**config.mk**
```make
export PLATFORM = asap7
export DESIGN_NAME = dma_write_framer_flat
export DESIGN_NICKNAME = d
export VERILOG_FILES = /design/src/rtl/dma_write_framer_if.sv /design/src/rtl/dma_write_framer.sv /design/src/flat_wrapper.sv
export SDC_FILE = /design/constraint.sdc
export NUM_CORES = 2
export LEC_CHECK = 0
export BUFFER_PORTS_ARGS = -buffer_cell BUFx2_ASAP7_75t_R
export CAP_MARGIN = 10
export CORE_MARGIN = 3
export CORE_UTILIZATION = 30
export CORNER = BC
export DETAILED_ROUTE_END_ITERATION = 12
export GPL_ROUTABILITY_DRIVEN = 1
export PLACE_DENSITY = 0.58
export SKIP_CTS_REPAIR_TIMING = 1
export SLEW_MARGIN = 20
export SYNTH_ARGS = -nofsm -noshare
export SYNTH_HDL_FRONTEND = slang
export SYNTH_SLANG_ARGS = --single-unit
```
**constraint.sdc**
```tcl
# times in ps, capacitances in fF
create_clock -name clk -period 3150 [get_ports clk]
set_input_delay 315 -clock clk [delete_from_list [all_inputs] [get_ports clk]]
set_output_delay 315 -clock clk [all_outputs]
set_load 5 [all_outputs]
```
**src/rtl/dma_write_framer_if.sv**
```systemverilog
// Signal bundle between the result-stream core, the framer and the conv write-DMA.
// The framer sits on the slave modport; the core/DMA side uses master.
interface dma_write_framer_if #(
    parameter int DATA_W = 256,
    parameter int KEEP_W = 32,
    parameter int LEN_W  = 32
);
    logic              start;
    logic [31:0]       cmd_addr;
    logic [LEN_W-1:0]  cmd_len;
    logic [63:0]       dma_cmd;
    logic              dma_cmd_valid;
    logic [DATA_W-1:0] s_data;
    logic              s_valid;
    logic              s_ready;
    logic [DATA_W-1:0] m_tdata;
    logic [KEEP_W-1:0] m_tkeep;
    logic              m_tlast;
    logic              m_tvalid;
    logic              m_tready;
    logic              dma_wr_introut;
    logic              busy;
    logic              done;

    modport master (
        output start, cmd_addr, cmd_len, s_data, s_valid, m_tready, dma_wr_introut,
        input  dma_cmd, dma_cmd_valid, s_ready, m_tdata, m_tkeep, m_tlast, m_tvalid, busy, done
    );

    modport slave (
        input  start, cmd_addr, cmd_len, s_data, s_valid, m_tready, dma_wr_introut,
        output dma_cmd, dma_cmd_valid, s_ready, m_tdata, m_tkeep, m_tlast, m_tvalid, busy, done
    );
endinterface

```
**src/rtl/dma_write_framer.sv**
```systemverilog
// Issues one {addr,len} DMA write command and frames the core's result stream
// into exactly ceil(len/32) beats with tkeep/tlast; done after tlast and DMA irq.
module dma_write_framer #(
    parameter int DATA_W = 256,
    parameter int KEEP_W = 32,
    parameter int LEN_W  = 32
) (
    input logic               clk,
    input logic               rst,
    dma_write_framer_if.slave bus
);
    localparam int KB = $clog2(KEEP_W);
    localparam logic [LEN_W:0] ONE = 1;

    typedef enum logic [1:0] {IDLE, CMD, STREAM, WAIT_INT} state_t;
    state_t state;

    logic [31:0]       addr_q;
    logic [LEN_W-1:0]  len_q;
    logic [LEN_W:0]    beats_q, acc_cnt, beats_in;
    logic [DATA_W-1:0] sk_data;
    logic [KEEP_W-1:0] sk_keep, keep_in;
    logic              sk_last, sk_vld, int_seen;
    logic              acc, pop, last_in;
    logic [KB-1:0]     rem;

    // One extra bit so a length near 2^LEN_W cannot wrap the beat count.
    assign beats_in = ({1'b0, bus.cmd_len} + (LEN_W+1)'(KEEP_W - 1)) >> KB;
    assign rem      = len_q[KB-1:0];

    // Skid buffer = output register (head) + one spare entry; full when both hold data.
    assign bus.s_ready = (state == STREAM) && !(bus.m_tvalid && sk_vld) && (acc_cnt < beats_q);
    assign acc     = bus.s_valid && bus.s_ready;
    assign pop     = bus.m_tvalid && bus.m_tready;
    assign last_in = (acc_cnt + ONE == beats_q);
    assign keep_in = (last_in && rem != '0) ? ~({KEEP_W{1'b1}} << rem) : {KEEP_W{1'b1}};

    always_ff @(posedge clk or posedge rst) begin
        if (rst) begin
            state             <= IDLE;
            addr_q            <= '0;
            len_q             <= '0;
            beats_q           <= '0;
            acc_cnt           <= '0;
            int_seen          <= 1'b0;
            sk_data           <= '0;
            sk_keep           <= '0;
            sk_last           <= 1'b0;
            sk_vld            <= 1'b0;
            bus.dma_cmd       <= '0;
            bus.dma_cmd_valid <= 1'b0;
            bus.m_tdata       <= '0;
            bus.m_tkeep       <= '0;
            bus.m_tlast       <= 1'b0;
            bus.m_tvalid      <= 1'b0;
            bus.busy          <= 1'b0;
            bus.done          <= 1'b0;
        end else begin
            bus.done          <= 1'b0;
            bus.dma_cmd_valid <= 1'b0;

            case (state)
                IDLE: if (bus.start) begin
                    if (bus.cmd_len != '0) begin
                        addr_q   <= bus.cmd_addr;
                        len_q    <= bus.cmd_len;
                        beats_q  <= beats_in;
                        acc_cnt  <= '0;
                        int_seen <= 1'b0;
                        bus.busy <= 1'b1;
                        state    <= CMD;
                    end else begin
                        bus.done <= 1'b1;
                    end
                end
                CMD: begin
                    bus.dma_cmd_valid <= 1'b1;
                    bus.dma_cmd       <= {addr_q, 32'(len_q)};
                    if (bus.dma_wr_introut) int_seen <= 1'b1;
                    state <= STREAM;
                end
                STREAM: begin
                    if (pop && bus.m_tlast) begin
                        // An irq that already arrived lets us finish straight from the tlast handshake.
                        if (int_seen || bus.dma_wr_introut) begin
                            bus.done <= 1'b1;
                            bus.busy <= 1'b0;
                            int_seen <= 1'b0;
                            state    <= IDLE;
                        end else begin
                            state <= WAIT_INT;
                        end
                    end else if (bus.dma_wr_introut) begin
                        int_seen <= 1'b1;
                    end
                end
                WAIT_INT: if (bus.dma_wr_introut) begin
                    bus.done <= 1'b1;
                    bus.busy <= 1'b0;
                    state    <= IDLE;
                end
                default: state <= IDLE;
            endcase

            if (acc) acc_cnt <= acc_cnt + ONE;

            // A pop with the spare full cannot coincide with an accept: s_ready is low then.
            if (pop) begin
                if (sk_vld) begin
                    bus.m_tdata <= sk_data;
                    bus.m_tkeep <= sk_keep;
                    bus.m_tlast <= sk_last;
                    sk_vld      <= 1'b0;
                end else if (acc) begin
                    bus.m_tdata <= bus.s_data;
                    bus.m_tkeep <= keep_in;
                    bus.m_tlast <= last_in;
                end else begin
                    bus.m_tvalid <= 1'b0;
                end
            end else if (acc) begin
                if (!bus.m_tvalid) begin
                    bus.m_tdata  <= bus.s_data;
                    bus.m_tkeep  <= keep_in;
                    bus.m_tlast  <= last_in;
                    bus.m_tvalid <= 1'b1;
                end else begin
                    sk_data <= bus.s_data;
                    sk_keep <= keep_in;
                    sk_last <= last_in;
                    sk_vld  <= 1'b1;
                end
            end
        end
    end
endmodule

```
**src/flat_wrapper.sv**
```systemverilog
// flat-port wrapper written by rule: the top's interface ports become plain ports
module dma_write_framer_flat 
#(
    parameter int DATA_W = 256,
    parameter int KEEP_W = 32,
    parameter int LEN_W  = 32
)
  (clk, rst, bus_start, bus_cmd_addr, bus_cmd_len, bus_s_data, bus_s_valid, bus_m_tready, bus_dma_wr_introut, bus_dma_cmd, bus_dma_cmd_valid, bus_s_ready, bus_m_tdata, bus_m_tkeep, bus_m_tlast, bus_m_tvalid, bus_busy, bus_done);
  dma_write_framer_if #(.DATA_W(DATA_W), .KEEP_W(KEEP_W), .LEN_W(LEN_W)) bus_i ();
  input logic clk;
  input logic rst;
  input wire logic [$bits(bus_i.start)-1:0] bus_start;
  input wire logic [$bits(bus_i.cmd_addr)-1:0] bus_cmd_addr;
  input wire logic [$bits(bus_i.cmd_len)-1:0] bus_cmd_len;
  input wire logic [$bits(bus_i.s_data)-1:0] bus_s_data;
  input wire logic [$bits(bus_i.s_valid)-1:0] bus_s_valid;
  input wire logic [$bits(bus_i.m_tready)-1:0] bus_m_tready;
  input wire logic [$bits(bus_i.dma_wr_introut)-1:0] bus_dma_wr_introut;
  output wire logic [$bits(bus_i.dma_cmd)-1:0] bus_dma_cmd;
  output wire logic [$bits(bus_i.dma_cmd_valid)-1:0] bus_dma_cmd_valid;
  output wire logic [$bits(bus_i.s_ready)-1:0] bus_s_ready;
  output wire logic [$bits(bus_i.m_tdata)-1:0] bus_m_tdata;
  output wire logic [$bits(bus_i.m_tkeep)-1:0] bus_m_tkeep;
  output wire logic [$bits(bus_i.m_tlast)-1:0] bus_m_tlast;
  output wire logic [$bits(bus_i.m_tvalid)-1:0] bus_m_tvalid;
  output wire logic [$bits(bus_i.busy)-1:0] bus_busy;
  output wire logic [$bits(bus_i.done)-1:0] bus_done;
  assign bus_i.start = bus_start;
  assign bus_i.cmd_addr = bus_cmd_addr;
  assign bus_i.cmd_len = bus_cmd_len;
  assign bus_i.s_data = bus_s_data;
  assign bus_i.s_valid = bus_s_valid;
  assign bus_i.m_tready = bus_m_tready;
  assign bus_i.dma_wr_introut = bus_dma_wr_introut;
  assign bus_dma_cmd = bus_i.dma_cmd;
  assign bus_dma_cmd_valid = bus_i.dma_cmd_valid;
  assign bus_s_ready = bus_i.s_ready;
  assign bus_m_tdata = bus_i.m_tdata;
  assign bus_m_tkeep = bus_i.m_tkeep;
  assign bus_m_tlast = bus_i.m_tlast;
  assign bus_m_tvalid = bus_i.m_tvalid;
  assign bus_busy = bus_i.busy;
  assign bus_done = bus_i.done;
  dma_write_framer #(.DATA_W(DATA_W), .KEEP_W(KEEP_W), .LEN_W(LEN_W)) u_core (.clk(clk), .rst(rst), .bus(bus_i));
endmodule
```
After elaboration in Yosys (flattened, before gate mapping):

Index checks and enable logic that the tools add are counted.

* word-level logic and storage cells: 117
* bits of input ports: 326
* register bits: 775
* output and inout port bits: 358

* shift operators: 1
* magnitude comparators: 1
* reduce and logical (&&, ||, !) cells: 29
* multiplexer cells: 51
* bitwise logic cells: 2
* eq/ne operators: 13
* add/subtract/negate cells: 2

Operators by type and width (count)
* 256-bit 2-to-1 mux: 5
* 32-bit 2-to-1 mux: 6
* 33-bit 2-to-1 mux: 4
* 32-bit by 5-bit adder with 33-bit output, second input constant: 1
* 33-bit by 1-bit adder with 33-bit output, second input constant: 1
* 33-bit by 28-bit == test with 1-bit output: 1
* 33-bit by 28-bit less-than comparator with 1-bit output: 1
* 32-bit NOT: 1
* 32-bit nonzero test: 1
* 32-bit by 5-bit << shifter with 32-bit output, first input constant: 1
* 1-bit 2-to-1 mux: 27
* 3-bit AND reduction: 5
* 2-bit != test, second input constant: 7
* 2-bit nonzero test: 6
* 2-bit 2-to-1 mux: 5
* 1-bit one-hot mux with 3 select lines: 3
* 2-bit one-hot mux with 4 select lines: 1
* 4-bit AND reduction: 2
* 1-bit logical AND: 7
* 6-bit AND reduction: 1
* 3-bit nonzero test: 2
* 5-bit nonzero test: 1
* 2-bit == test, second input constant: 2
* 3-bit != test, second input constant: 1
* 7 further kinds: 7

Logic depth before layout (Yosys ltp):

* depth in word-level cells: 8
* gate-level depth with buffers: 14
* gate-level depth less buffers: 9

Worst setup path before layout:

OpenSTA, ideal clock, no wires.

* kind: input to register
* start point: in bus_cmd_len[4]
* end point: reg u_core.beats_q[23]
* arrival: 575.8 ps
* stages: 10
* setup time: 14.7 ps
* path slack: 2559.5 ps
* data required time: 3135.3 ps
* buffers on the path: 2
* path through: OR5x1 > AND5x1 > AND4x1 > BUFx2 > AND5x1 > AND4x1 > BUFx2 > AND5x1 > XOR2x2 > OA21x2

* word-level cells in the longest chain between the ends: 2
* elaborated cells on any way between the ends: 3
* classes of those cells: add/sub: 1; reduce/logical: 2

Ends and longest elaborated chain
* start, declared: RTL line flat_wrapper.sv:14 `input wire logic [$bits(bus_i.cmd_len)-1:0] bus_cmd_len;`
* parallel branches: the longest is 2 deep, another holds 32-bit by 5-bit adder with 33-bit output
* end signal, assigned: RTL line dma_write_framer.sv:67 `beats_q <= beats_in;`
* end, declared: RTL line dma_write_framer.sv:20 `logic [LEN_W:0] beats_q, acc_cnt, beats_in;`

Several ways; the timed one is not identified.
A chain may end at the register's enable or synchronous reset.

==> reports/results.txt <==
Final Net Count - 5,257
dominant synthesized flop cell - DFFASRHQNx1
final hold viol count - 0
Worst Hold Path Cells - 1
ranking of synthesized cells by area - DFFASRHQNx1 (52%), OA21x2 (8.1%), AOI211x1 (8.1%), NAND2x1 (6.9%), AO21x1 (4.9%)
DRT Wirelength - 15,400 µm
syn avg cell area - 0.154 µm²
complex-gate fraction of the synthesized area - 24.0%
Worst Hold Path EP - u_core.bus.m_tkeep[10]
DR vias - 38,900
P per Cell Area - 3010 mW/mm²
Reg2Reg Setup Slack - 2575 ps
I/O pin cnt - 684
RR Startpoint - u_core.acc_cnt[14]
Critical Path Fanout Max - 119
H-tree Lvls - 2
Final Total Pwr - 2020 µW
top-count cell post-synth - DFFASRHQNx1
simple-gate area share of the yosys netlist - 15.4%
CP arrival - 811 ps
CP Data Required Time - 3241 ps
Worst Reg-to-Reg Cells - 11
worst-margin pin slew - 303 ps
Crit Path Category - primary input to asynchronous set/reset pin
Post-Place Cells - 5,277
vias in the first global route - 34,200
Startpoint Class - primary input
clock buffer depth - 3
Die Outline Area - 0.00244 mm²
Synth Warn # - 1
slowest CP cell - BUFx3
worst skew pair latency - 78 ps
TritonCTS sink count - 770
largest family of logic cells by synthesized area - compound AO/OA/AOI/OAI gates
post-synthesis register bit count - 770
drt first pass iters - 4
Filler cells - 8,690
core area - 0.00186 mm²
Ant. Diodes - 0
Tcrit/Tclk final - 22.8%
post-synth top area share - 51.6%
final setup TNS - 0 ps
Non-Filler Instances - 5,360
final instance area - 670 µm²
initial core utilization - 30.4%
max-cap violations - 0
drt wl/cell - 2.87 µm
ys async rst share - 100%
Adder-Cell Fraction of Synth Area - 0.139%
die width - 49.4 µm
CTS tree - done
synthesis-to-finish area growth - 18.6%
crit path capture type - asynchronous set/reset pin
Hold Crit Class - register to register
Worst setup startpoint - rst
RSZ-0062 raised after global routing - no
PortBufs - 683
final HPWL from detailed placement - 11,300 µm
Seq/Total Area, Yosys - 51.6%
Synth top cells by count - DFFASRHQNx1 (770), OA21x2 (451), NAND2x1 (448)
Slew headroom - 5.41%
grt ovf - 0
overall die height - 49.4 µm
root buf cell - BUFx16f
status - finished, final reports clean
CTS Buf Count - 44
vias per cell - 7.26
Synth Cell Area - 565 µm²
Peak supply drop - 0.00138 V
Setup Viol. Count Final - 0
leakage - 0.308 µW
Crit Reg-Reg Endpoint - u_core.sk_data[192]
first-pass GRT wire length - 22,100 µm
crit path time final - 720 ps
Cell Chain, Critical Path - BUFx2, INVx3, BUFx3, BUFx6f, BUFx16f, BUFx3, BUFx6f
area leader, netlist - DFFASRHQNx1
footprint of the multi-input gates - 235 µm²
clock slew at reported path FFs - 14 ps
DR iter-0 viols - 968
xor/xnor share of the synthesized area - 1.96%
DRC Markers - 0
Sequential Area - 292 µm²
GRT Resource Usage Total - 7.26%
fmax - 1390 MHz
Hold Crit Start - u_core.bus.m_tkeep[10]
placed cell areas - 644 µm²
GPL Wtd Cong - 0.560
Mapped Cells - 3,660
Layout Skew - 11.6 ps
DP Worst Slack - 2425 ps
final worst setup slack - 2430 ps
fraction of layout cells with a size suffix above 1 - 28.7%
Max Slew Vio Count - 0
row count - 159
ANT nets after route - 0
Distinct cells, synth - 42
largest net degree at the start of global routing - 124
crit-path max cell delay - 58 ps
[power breakdown]
| part | internal [µW] | switching [µW] | leakage [µW] | total [µW] |
|---|---|---|---|---|
| Clock | 211 | 140 | 0.0237 | 352 |
| Combinational | 397 | 526 | 0.192 | 924 |
| Sequential | 636 | 110 | 0.0927 | 746 |
| Total | 1240 | 776 | 0.308 | 2020 |
[worst max path at each step]
| stage | endpoint | slack, ps |
|---|---|---|
| 2_1_floorplan | u_core.acc_cnt[0] | 1347 |
| 3_3_place_gp | u_core.bus.m_tdata[46] | 2428 |
| 3_5_place_dp | u_core.bus.m_tdata[177] | 2425 |
| 4_1_cts | bus_s_ready | 2502 |
| 5_1_grt | u_core.sk_data[115] | 2447 |
| 6_report | u_core.sk_data[180] | 2430 |
[placed cells by master (no fill, tap or decap), drive strengths merged, types with 25 or more instances in the layout]
cell,Yosys,final
BUF,264,782
DFFASRHQN,770,770
TIEHI,1,770
OA21,451,451
NAND2,448,448
INV,431,443
AO21,314,314
NOR2,301,301
AOI211,263,263
XNOR2,45,45
OR3,45,45
AND2,43,43
AND3,35,35
AOI21,30,30
OR2,26,26
OR4,25,25
[final cells by class]
class	instances	share of cell area, %
Clock inverter	15	0.326
Clock buffer	62	3.27
Sequential cell	770	43.5
Tie cell	770	5.02
Multi-Input combinational cell	2194	35.0
Inverter	431	2.82
Tap cell	398	1.73
Timing Repair Buffer	720	8.25
[cells by family (layout without fill, tap and decap cells)]
logic type	Yosys count	in the layout
compound gates	1149	1149
fa+ha+maj	6	6
other cells	1	770
simple gates	970	970
buf+inv	695	1228
flops	770	770
xor+xnor	69	69
[worst max-delay path: cells and delay by family]
kind,cells,cell delay [ps]
buffers and inverters,7,285
[metrics by stage]
stage | hold WS, ps | util (%)
final | 38.5 | 36.0
after global routing | 40.0 | 36.0
after CTS | 39.1 | 35.9
after detailed placement | 38.5 | 34.6
after global placement | 38.4 | 34.6
after floorplan | 36.9 | -
[routing by layer]
layer | vias up | GRT usage (%) | wire length [µm]
M3 | 2273 | 13.4 | 6820
M5 | 2 | 3.00 | 1090
M4 | 539 | 3.76 | 2000
M7 | - | 0 | 0
M2 | 22300 | 15.7 | 5480
M6 | 0 | 0 | 0
M1 | 13800 | - | -
[registers in the layout (all words and copies together) (netlist names)]
register / flops
u_core.bus.m_tdata: 256
u_core.sk_data: 256
u_core.bus.dma_cmd: 64
u_core.addr_q: 32
u_core.bus.m_tkeep: 32
u_core.len_q: 32
u_core.sk_keep: 32
u_core.acc_cnt: 28
u_core.beats_q: 28
u_core.state: 2
u_core.bus.busy: 1
u_core.bus.dma_cmd_valid: 1
u_core.bus.done: 1
u_core.bus.m_tlast: 1
u_core.bus.m_tvalid: 1
u_core.int_seen: 1
u_core.sk_last: 1
u_core.sk_vld: 1
Power figures use the tool's default switching activity.
